[config.mk]
export PLATFORM = ihp-sg13g2
export DESIGN_NAME = motor_pwm_driver
export DESIGN_NICKNAME = d
export VERILOG_FILES = /design/src/rtl/motor_pwm_driver.sv
export SDC_FILE = /design/constraint.sdc
export NUM_CORES = 1
export LEC_CHECK = 0
export BUFFER_PORTS_ARGS = -buffer_cell sg13g2_buf_1
export CAP_MARGIN = 20
export CORE_MARGIN = 20
export CORE_UTILIZATION = 30
export CTS_CLUSTER_DIAMETER = 50
export CTS_CLUSTER_SIZE = 5
export DETAILED_ROUTE_END_ITERATION = 8
export PLACE_DENSITY = 0.55
export SYNTH_ARGS = -nofsm -noshare
export SYNTH_HDL_FRONTEND = slang
export SYNTH_SLANG_ARGS = --single-unit
[constraint.sdc]
create_clock -name clk -period 1.6 [get_ports clk]
set_input_delay 0.4 -clock clk [delete_from_list [all_inputs] [get_ports clk]]
set_output_delay 0.4 -clock clk [all_outputs]
set_load 0.005 [all_outputs]
[src/rtl/motor_pwm_driver.sv]
// PWM-gated H-bridge driver with per-channel break-before-make dead time.
// Optional SOFT_START_EN ramps the effective duty by one step per period.
module motor_pwm_driver #(
  parameter int PRESCALE  = 4,
  parameter int PERIOD    = 32,
  parameter int DEAD_TIME = 8
) (
  input  logic       clk,
  input  logic       reset,
  input  logic       en,
  input  logic [3:0] cmd,
  input  logic [4:0] duty,
  output logic [3:0] out,
  output logic       period_start,
  output logic       fault
);

  localparam int PSW = (PRESCALE > 1) ? $clog2(PRESCALE) : 1;
  localparam int PCW = $clog2(PERIOD);
  localparam int DCW = (DEAD_TIME > 1) ? $clog2(DEAD_TIME) : 1;

  typedef enum logic [1:0] {
    IDLE  = 2'd0,
    DRIVE = 2'd1,
    DEAD  = 2'd2
  } ch_state_e;

  typedef enum logic [1:0] {
    REQ_COAST = 2'd0,
    REQ_FWD   = 2'd1,
    REQ_REV   = 2'd2
  } req_e;

  logic [PSW-1:0] presc_q, presc_d;
  logic [PCW-1:0] pcnt_q, pcnt_d;
  logic [4:0]     duty_q, duty_d;
  logic           period_start_q, period_start_d;
  logic           fault_q, fault_d;
  logic [3:0]     out_q, out_d;

  ch_state_e      state_q [2];
  ch_state_e      state_d [2];
  logic           dir_q   [2];
  logic           dir_d   [2];
  logic [DCW-1:0] dcnt_q  [2];
  logic [DCW-1:0] dcnt_d  [2];

  logic       tick;
  logic       wrap;
  logic       pwm_on;
  logic [4:0] duty_use;
  req_e       req [2];
  logic [1:0] pair [2];

`ifdef SOFT_START_EN
  logic [4:0] duty_eff_q, duty_eff_d;
`endif

  always_comb begin
    tick   = (presc_q == PSW'(PRESCALE - 1));
    wrap   = tick && (pcnt_q == PCW'(PERIOD - 1));
    presc_d = tick ? '0 : presc_q + 1'b1;
    pcnt_d  = pcnt_q;
    if (tick) begin
      pcnt_d = wrap ? '0 : pcnt_q + 1'b1;
    end
    duty_d         = wrap ? duty : duty_q;
    period_start_d = wrap;
    fault_d        = fault_q;

    pair[0] = cmd[3:2];
    pair[1] = cmd[1:0];
    for (int i = 0; i < 2; i++) begin
      req[i] = REQ_COAST;
      unique case (1'b1)
        (pair[i] == 2'b11): fault_d = 1'b1;
        (pair[i] == 2'b10): req[i] = REQ_FWD;
        (pair[i] == 2'b01): req[i] = REQ_REV;
        default:            req[i] = REQ_COAST;
      endcase
      if (!en) begin
        req[i] = REQ_COAST;
      end
    end

    for (int i = 0; i < 2; i++) begin
      state_d[i] = state_q[i];
      dir_d[i]   = dir_q[i];
      dcnt_d[i]  = dcnt_q[i];
      case (state_q[i])
        IDLE: begin
          if (req[i] != REQ_COAST) begin
            state_d[i] = DRIVE;
            dir_d[i]   = (req[i] == REQ_REV);
          end
        end
        DRIVE: begin
          if (req[i] != (dir_q[i] ? REQ_REV : REQ_FWD)) begin
            state_d[i] = DEAD;
            dcnt_d[i]  = DCW'(DEAD_TIME - 1);
          end
        end
        DEAD: begin
          if (dcnt_q[i] == '0) begin
            if (req[i] == REQ_COAST) begin
              state_d[i] = IDLE;
            end else begin
              state_d[i] = DRIVE;
              dir_d[i]   = (req[i] == REQ_REV);
            end
          end else begin
            dcnt_d[i] = dcnt_q[i] - 1'b1;
          end
        end
        default: state_d[i] = IDLE;
      endcase
    end

`ifdef SOFT_START_EN
    duty_eff_d = duty_eff_q;
    if (state_q[0] == IDLE && state_q[1] == IDLE) begin
      duty_eff_d = '0;
    end else if (wrap) begin
      if (duty_eff_q < duty_d) begin
        duty_eff_d = duty_eff_q + 1'b1;
      end else if (duty_eff_q > duty_d) begin
        duty_eff_d = duty_eff_q - 1'b1;
      end
    end
    duty_use = duty_eff_d;
`else
    duty_use = duty_d;
`endif

    pwm_on = (duty_use == 5'd31) ? 1'b1 : (pcnt_d < PCW'(duty_use));

    // Output follows the next state so a cmd edge shows one clock later.
    out_d = '0;
    for (int i = 0; i < 2; i++) begin
      if (state_d[i] == DRIVE && pwm_on) begin
        out_d[3 - 2 * i] = !dir_d[i];
        out_d[2 - 2 * i] = dir_d[i];
      end
    end
  end

  always_ff @(posedge clk) begin
    if (reset) begin
      presc_q        <= '0;
      pcnt_q         <= '0;
      duty_q         <= '0;
      period_start_q <= 1'b0;
      fault_q        <= 1'b0;
      out_q          <= '0;
      for (int i = 0; i < 2; i++) begin
        state_q[i] <= IDLE;
        dir_q[i]   <= 1'b0;
        dcnt_q[i]  <= '0;
      end
`ifdef SOFT_START_EN
      duty_eff_q <= '0;
`endif
    end else begin
      presc_q        <= presc_d;
      pcnt_q         <= pcnt_d;
      duty_q         <= duty_d;
      period_start_q <= period_start_d;
      fault_q        <= fault_d;
      out_q          <= out_d;
      for (int i = 0; i < 2; i++) begin
        state_q[i] <= state_d[i];
        dir_q[i]   <= dir_d[i];
        dcnt_q[i]  <= dcnt_d[i];
      end
`ifdef SOFT_START_EN
      duty_eff_q <= duty_eff_d;
`endif
    end
  end

  assign out          = out_q;
  assign period_start = period_start_q;
  assign fault        = fault_q;

endmodule

==> impl_metrics.py, run 1 <==
metrics = {
    "status": {
        "status": "finished clean",
    },
    "die": {
        "die_y_um": 141,
        "dieArea_mm2": 0.0198,
        "nWellTaps": 0,
        "rows": 25,
        "initial_utilization": 0.321,
        "fp.dieW_um": 141,
        "io_pins": 18,
        "coreArea_mm2": 0.00948,
    },
    "route": {
        "postRouteAntennaNets": 0,
        "routed-wl-metal3_um": 2420,
        "wl_metal2_um": 2500,
        "wirelength_um": 4940,
        "drc": 0,
        "first_pass_iters": 4,
        "wl_metal4_um": 22,
        "dr_total_vias": 1367,
        "drt_first_iter_violations": 70,
        "vias_per_cell": 5.40,
        "avgRoutedWirePerCell_um": 19.5,
    },
    "worst_setup_path": {
        "endpoint_kind": "flip-flop",
        "required_ns": 1.69,
        "path_max_fanout": 7,
        "cp_common_cell": "and4_1",
        "critPathSlowestCell": "and4_1",
        "worst_setup_path_start_kind": "flip-flop",
        "cpPeakStageDelay_ns": 0.23,
        "path_class": "reg -> reg",
        "crit_arrival_ns": 1.52,
        "reg2reg_depth": 7,
        "path_cells": "and4_1, buf_1, and4_1, nor3_1, or3_1, a21o_1, a221oi_1",
    },
    "placed_design": {
        "dp_slack_ns": 0.177,
        "io_buffer_count": 17,
        "gp_congestion": 0.485,
        "dpl.hpwl_um": 3760,
        "dpl.cell_count": 242,
    },
    "timing": {
        "rsz0062_at_grt": "no",
        "max_slew_margin": 0.927,
        "fin_crit_sh": 0.895,
        "skew_ns": 0.00587,
        "tightest_slew_ns": 0.182,
        "min_period_ns": 1.43,
        "fin_setup_tns_ns": 0,
        "hold_viol_final": 0,
        "setup_violations": 0,
        "max_freq_mhz": 699,
        "holdWs_ns": 0.306,
        "drv_fanout": 0,
        "setup_ws_ns": 0.169,
        "finalMaxSlewViolations": 0,
    },
    "power": {
        "peakVddDrop_uv": 2860,
        "leakage_nw": 380,
        "power.total_mw": 1.55,
        "cellPowerDensity_mw_per_mm2": 442,
    },
    "cts": {
        "post-cts-setup-buffers": 0,
        "cts_tree": "built",
        "h-tree-depth": 3,
        "numCtsBuffers": 9,
        "post_cts_resized": 0,
        "root_buffer": "buf_4",
        "insertion_delay_ns": 0.23,
        "clock_path_buffers": 2,
        "cts.sinks": 30,
        "clkTransAtPathRegs_ns": 0.04,
        "hold_buffers": 0,
    },
    "min_path": {
        "hold_path.class": "reg -> reg",
        "holdPathStages": 2,
    },
    "cells_and_area": {
        "area_growth_pct": 15.0,
        "nets": 265,
        "diodes": 0,
        "instances_no_fill": 253,
        "layout_common_cells": "30 x dfrbpq_1, 30 x tiehi, 25 x nor2_1, 24 x buf_1, 22 x a21oi_1",
        "drive_above_1_share": 0.0435,
    },
    "grt": {
        "grt_max_degree": 9,
        "grt_use_total": 0.0363,
        "antenna_found_initial": 0,
        "grt_overflow": 0,
        "grt_pass1_wl_um": 7840,
        "grt_pass1_vias": 1411,
    },
    "synthesis": {
        "yosysWarnings": 1,
        "synth_compound_area_frac": 0.153,
        "yosys.area_share.simple": 0.253,
        "synth_xor_area_frac": 0.0334,
        "postSynthCellCount": 194,
        "ys_seq_elements": 30,
        "synth_mux_area_frac": 0.0239,
        "synth_seq_area_share": 0.483,
        "synth_comb_area_leader": "simple AND/OR/NAND/NOR gates",
        "syn_area_per_cell_um2": 15.7,
        "synth_cell_type_count": 28,
        "syn_area_mm2": 0.00304,
    },
    "job": {
        "cap_violations": 0,
    },
}
-- metrics by stage --
step | instance area (µm²) | utilization
after floorplan | 3250 | -
after global placement | 3360 | 0.354
after detailed placement | 3360 | 0.354
after CTS | 3500 | 0.369
after global routing | 3500 | 0.369
final | 3500 | 0.369
-- Yosys cell counts --
master,instances,area [µm²]
a22oi_1,2,21.7
and4_1,3,43.5
or2_1,1,9.07
nor2b_1,9,81.6
and2_1,4,36.3
and3_2,1,12.7
nor2_1,25,181
a21oi_1,22,200
tiehi,1,7.26
o21ai_1,7,63.5
nand2_1,16,116
nor3_1,4,36.3
nand3b_1,2,25.4
mux2_1,4,72.6
xor2_1,4,58.1
nor4_2,1,21.8
inv_1,16,87.1
a21o_1,5,63.5
xnor2_1,3,43.5
nand4_1,2,21.8
a221oi_1,8,116
or3_1,3,38.1
nor4_1,1,10.9
dfrbpq_1,30,1470
nand2b_1,9,81.6
buf_1,3,21.8
nand3_1,6,54.4
buf_8,2,47.2
-- worst paths after layout --
check                                start  endpoint  slack, ns
worst min-delay path                 fault     fault       0.31
worst max register to register  presc_q[0]    out[3]       0.17
worst min register to register       fault     fault       0.31
worst max-delay path            presc_q[0]    out[3]       0.17
-- layer usage --
| layer | share of wire | global-route usage |
|---|---|---|
| Metal4 | 0.0045 | 0 |
| Metal5 | 0 | 0 |
| Metal3 | 0.49 | 0.0660 |
| Metal2 | 0.51 | 0.0808 |
-- worst max-delay path, delay by kind of cell, from the launching register on --
family                 cells  cell delay, ns
DFF                        1            0.22
buffers and inverters      1            0.17
AOI/OAI and AO/OA          2            0.29
and+or+nand+nor            4            0.62
-- where the power goes --
group,internal (mW),total [mW],switching (mW)
registers,1.04,1.06,0.0128
logic,0.0369,0.0945,0.0576
clock network,0.209,0.397,0.187
total,1.29,1.55,0.258
-- sequential cells by signal (all words and copies together) (netlist names) --
signal / cells
duty_q: 5
dcnt_q: 6
presc_q: 2
period_start: 1
dir_q: 2
state_q: 4
out: 4
pcnt_q: 5
fault: 1
-- layout make-up --
class,count,area (µm²)
Tie cell,30,218
Timing Repair Buffer,24,174
Fill cell,631,5980
Inverter,16,87.1
Sequential cell,30,1470
Clock inverter,2,10.9
Multi-Input combinational cell,142,1410
Clock buffer,9,131
-- cells by family (layout without fill, tap and decap cells) --
family / Yosys count / after routing
buffers and inverters: 21 / 51
flip-flops: 30 / 30
multiplexers: 4 / 4
other: 1 / 30
AO/OA/AOI/OAI: 44 / 44
XOR/XNOR: 7 / 7
AND/OR/NAND/NOR: 87 / 87
Power figures use the tool's default switching activity.
==> inputs of run 2 (changes only) <==
--- a/config.mk
+++ b/config.mk
@@ -7,7 +7,7 @@
 export LEC_CHECK = 0
 export BUFFER_PORTS_ARGS = -buffer_cell sg13g2_buf_1
 export CAP_MARGIN = 20
-export CORE_MARGIN = 20
+export CORE_MARGIN = 22
 export CORE_UTILIZATION = 30
 export CTS_CLUSTER_DIAMETER = 50
 export CTS_CLUSTER_SIZE = 5
==> impl_metrics.py, run 2 (same netlist as run 1, synthesis figures left out) <==
metrics = {
    "cells_and_area": {
        "area_growth_pct": 15.0,
        "top_register": "dcnt_q",
        "fillers": 678,
        "largest_register_ffs": 6,
        "reg.largest.list": "dcnt_q x6, duty_q x5, pcnt_q x5",
        "layout_common_cells": "30 x dfrbpq_1, 30 x tiehi, 25 x nor2_1, 24 x buf_1, 22 x a21oi_1",
        "diodes": 0,
        "instances_no_fill": 253,
        "nets": 265,
        "drive_above_1_share": 0.0435,
        "final_util": 0.355,
    },
    "timing": {
        "hold_viol_final": 0,
        "rsz0062_at_grt": "no",
        "fin_crit_sh": 0.900,
        "fin_setup_tns_ns": 0,
        "max_slew_margin": 0.920,
        "min_period_ns": 1.44,
        "setup_ws_ns": 0.159,
        "skew_ns": 0.00444,
        "drv_fanout": 0,
        "tightest_slew_ns": 0.201,
        "max_freq_mhz": 694,
        "setup_violations": 0,
        "finalMaxSlewViolations": 0,
    },
    "placed_design": {
        "dpl.hpwl_um": 3940,
        "dp_slack_ns": 0.174,
        "io_buffer_count": 17,
        "dpl.cell_count": 242,
        "gp_congestion": 0.517,
    },
    "die": {
        "fp.dieW_um": 145,
        "initial_utilization": 0.309,
        "die_y_um": 145,
        "coreArea_mm2": 0.00986,
        "rows": 26,
        "io_pins": 18,
        "nWellTaps": 0,
        "dieArea_mm2": 0.0209,
    },
    "job": {
        "cap_violations": 0,
    },
    "cts": {
        "cts_tree": "built",
        "numCtsBuffers": 9,
        "post-cts-setup-buffers": 0,
        "insertion_delay_ns": 0.22,
        "root_buffer": "buf_4",
        "post_cts_resized": 0,
        "clkTransAtPathRegs_ns": 0.04,
        "hold_buffers": 0,
        "h-tree-depth": 3,
        "clock_path_buffers": 2,
        "cts.sinks": 30,
    },
    "worst_setup_path": {
        "required_ns": 1.69,
        "r2r_slack_ns": 0.16,
        "reg2reg_depth": 7,
        "cp-endpoint": "out[3]",
        "r2r-end": "out[3]",
        "path_class": "reg -> reg",
        "crit_arrival_ns": 1.53,
        "path_max_fanout": 8,
        "endpoint_kind": "flip-flop",
        "worstSetupStartpoint": "presc_q[0]",
        "worst_setup_path_start_kind": "flip-flop",
        "r2r-start": "presc_q[0]",
    },
    "power": {
        "leakage_nw": 400,
        "cellPowerDensity_mw_per_mm2": 441,
        "peakVddDrop_uv": 2900,
    },
    "status": {
        "status": "finished clean",
    },
    "route": {
        "wirelength_um": 5030,
        "dr_total_vias": 1409,
        "drt_first_iter_violations": 65,
        "drc": 0,
        "avgRoutedWirePerCell_um": 19.9,
        "vias_per_cell": 5.57,
        "first_pass_iters": 4,
        "postRouteAntennaNets": 0,
    },
    "grt": {
        "antenna_found_initial": 0,
        "grt_pass1_wl_um": 8230,
        "grt_overflow": 0,
        "grt_max_degree": 9,
        "grt_pass1_vias": 1430,
        "grt_use_total": 0.0356,
    },
    "min_path": {
        "hold_path.class": "reg -> reg",
    },
}
run 2: cell counts in the layout (fill, tap and decap cells not counted):
Identical to the previous run, type by type.
run 2: per-layer routing:
layer | wire length (µm) | GRT usage | vias up | share of wire
Metal1 | - | - | 776 | -
Metal5 | 0 | 0 | - | 0
Metal3 | 2410 | 0.0596 | 16 | 0.48
Metal2 | 2560 | 0.0861 | 617 | 0.51
Metal4 | 64 | 0 | 0 | 0.013
run 2: per-stage QoR:
step           power, mW  hold slack (ns)  area (µm²)
2_1_floorplan       1.13            0.281        3250
3_3_place_gp        1.16            0.297        3360
3_5_place_dp        1.16            0.301        3360
4_1_cts             1.56            0.311        3500
5_1_grt             1.61            0.330        3500
6_report            1.54            0.309        3500
run 2: cell type report:
class / instances / area, µm² / share of cell area
Timing Repair Buffer: 24 / 174 / 0.0498
Tie cell: 30 / 218 / 0.0622
Clock inverter: 2 / 10.9 / 0.00311
Inverter: 16 / 87.1 / 0.0249
Multi-Input combinational cell: 142 / 1410 / 0.403
Clock buffer: 9 / 131 / 0.0373
Sequential cell: 30 / 1470 / 0.420
run 2: worst min-delay path by stage:
stage              endpoint  slack (ns)          from  cells past startpoint
2_1_floorplan    presc_q[0]        0.28    presc_q[0]                      1
3_3_place_gp     presc_q[0]        0.30    presc_q[0]                      1
3_5_place_dp   dcnt_q[0][2]        0.30  dcnt_q[0][2]                      2
4_1_cts        dcnt_q[0][2]        0.31  dcnt_q[0][2]                      2
5_1_grt        dcnt_q[0][2]        0.33  dcnt_q[0][2]                      2
6_report       dcnt_q[0][5]        0.31  dcnt_q[0][5]                      2
run 2: critical path, cell delays in order, from the launching register on:
cell,delay [ns]
dfrbpq_1,0.23
and4_1,0.21
buf_1,0.18
and4_1,0.19
nor3_1,0.05
or3_1,0.15
a21o_1,0.15
a221oi_1,0.15
run 2: report_power, final:
group	switching, mW	total (mW)	internal, mW
logic	0.0576	0.0945	0.0369
registers	0.0128	1.06	1.04
clock network	0.183	0.392	0.209
total	0.253	1.54	1.29
==> inputs of run 3 (changes only) <==
--- a/config.mk
+++ b/config.mk
@@ -7,7 +7,7 @@
 export LEC_CHECK = 0
 export BUFFER_PORTS_ARGS = -buffer_cell sg13g2_buf_1
 export CAP_MARGIN = 20
-export CORE_MARGIN = 22
+export CORE_MARGIN = 18
 export CORE_UTILIZATION = 30
 export CTS_CLUSTER_DIAMETER = 50
 export CTS_CLUSTER_SIZE = 5
==> impl_metrics.py, run 3 (same netlist as run 1, synthesis figures left out) <==
metrics = {
    "min_path": {
        "hold_path.class": "reg -> reg",
    },
    "worst_setup_path": {
        "worst_setup_path_start_kind": "flip-flop",
        "path_class": "reg -> reg",
        "crit_arrival_ns": 1.55,
        "r2r-end": "out[2]",
        "required_ns": 1.69,
        "reg2reg_depth": 7,
        "r2r-start": "presc_q[0]",
        "worstSetupStartpoint": "presc_q[0]",
        "endpoint_kind": "flip-flop",
        "path_max_fanout": 8,
        "cp-endpoint": "out[2]",
        "r2r_slack_ns": 0.13,
    },
    "cts": {
        "cts_tree": "built",
        "clock_path_buffers": 2,
        "root_buffer": "buf_4",
        "clkTransAtPathRegs_ns": 0.04,
        "numCtsBuffers": 9,
        "post-cts-setup-buffers": 0,
        "insertion_delay_ns": 0.22,
        "h-tree-depth": 3,
        "cts.sinks": 30,
        "post_cts_resized": 0,
        "hold_buffers": 0,
    },
    "route": {
        "first_pass_iters": 4,
        "wl_metal4_um": 43,
        "wirelength_um": 4900,
        "dr_total_vias": 1411,
        "drc": 0,
        "wl_metal2_um": 2480,
        "postRouteAntennaNets": 0,
        "avgRoutedWirePerCell_um": 19.5,
        "routed-wl-metal3_um": 2370,
        "drt_first_iter_violations": 65,
        "vias_per_cell": 5.62,
    },
    "job": {
        "cap_violations": 0,
    },
    "die": {
        "nWellTaps": 0,
        "coreArea_mm2": 0.00986,
        "io_pins": 18,
        "initial_utilization": 0.309,
        "rows": 26,
        "die_y_um": 137,
        "dieArea_mm2": 0.0187,
        "fp.dieW_um": 137,
    },
    "grt": {
        "grt_use_total": 0.0388,
        "antenna_found_initial": 0,
        "grt_pass1_vias": 1421,
        "grt_pass1_wl_um": 7780,
        "grt_max_degree": 9,
        "grt_overflow": 0,
    },
    "timing": {
        "skew_ns": 0.00447,
        "fin_setup_tns_ns": 0,
        "max_slew_margin": 0.920,
        "setup_ws_ns": 0.133,
        "hold_viol_final": 0,
        "setup_violations": 0,
        "drv_fanout": 0,
        "tightest_slew_ns": 0.201,
        "max_freq_mhz": 682,
        "fin_crit_sh": 0.917,
        "min_period_ns": 1.47,
        "finalMaxSlewViolations": 0,
        "rsz0062_at_grt": "no",
    },
    "cells_and_area": {
        "fillers": 664,
        "diodes": 0,
        "reg.largest.list": "dcnt_q x6, duty_q x5, pcnt_q x5",
        "instances_no_fill": 251,
        "layout_common_cells": "30 x dfrbpq_1, 30 x tiehi, 25 x nor2_1, 22 x a21oi_1, 22 x buf_1",
        "largest_register_ffs": 6,
        "nets": 263,
        "final_util": 0.354,
        "stdcell_area_mm2": 0.00349,
        "area_growth_pct": 14.5,
        "drive_above_1_share": 0.0438,
        "top_register": "dcnt_q",
    },
    "status": {
        "status": "finished clean",
    },
    "power": {
        "leakage_nw": 405,
        "cellPowerDensity_mw_per_mm2": 444,
        "peakVddDrop_uv": 3210,
    },
    "placed_design": {
        "dp_slack_ns": 0.165,
        "io_buffer_count": 17,
        "dpl_cell_area_mm2": 0.00334,
        "dpl.cell_count": 240,
        "gp_congestion": 0.466,
        "dpl.hpwl_um": 3800,
    },
}
[run 3: cell count changes in the layout (fill, tap and decap cells not counted), sizes merged]
cell,change
buf,-2
[run 3: layer usage]
| metal | up-vias | GRT usage | share of wire |
|---|---|---|---|
| Metal5 | - | 0 | 0 |
| Metal4 | 0 | 0 | 0.0088 |
| Metal3 | 17 | 0.0654 | 0.48 |
| Metal2 | 615 | 0.0926 | 0.51 |
| Metal1 | 779 | - | - |
[run 3: cell type report]
| class | count | area [µm²] | area share |
|---|---|---|---|
| inverter | 16 | 87.1 | 0.0250 |
| tie | 30 | 218 | 0.0625 |
| sequential | 30 | 1470 | 0.422 |
| clock inverter | 2 | 10.9 | 0.00312 |
| timing repair buffer | 22 | 160 | 0.0458 |
| multi-input combinational | 142 | 1410 | 0.404 |
| clock buffer | 9 | 131 | 0.0375 |
[run 3: per-stage QoR]
step / hold slack [ns] / total power [mW]
floorplan: 0.281 / 1.13
global placement: 0.297 / 1.16
detailed placement: 0.295 / 1.16
CTS: 0.308 / 1.56
global route: 0.330 / 1.61
finish: 0.302 / 1.55
[run 3: worst min path at each step]
stage                            start            to  slack [ns]  cells after the start
after detailed placement         fault         fault        0.30                      2
after global placement      presc_q[0]    presc_q[0]        0.30                      1
final                            fault         fault        0.30                      2
after floorplan             presc_q[0]    presc_q[0]        0.28                      1
after CTS                        fault         fault        0.31                      2
after global routing      dcnt_q[0][2]  dcnt_q[0][2]        0.33                      2
[run 3: power by group]
group	total, mW	internal [mW]	switching [mW]
Combinational	0.0941	0.0365	0.0576
Sequential	1.06	1.04	0.0129
Clock	0.396	0.209	0.187
[run 3: critical path, stage by stage, from the launching register on]
cell and delay (ns):
dfrbpq_1 0.23, and4_1 0.21, buf_1 0.18, a221oi_1 0.11
nor3_1 0.16, nor3_1 0.09, nor4_2 0.23, a221oi_1 0.13
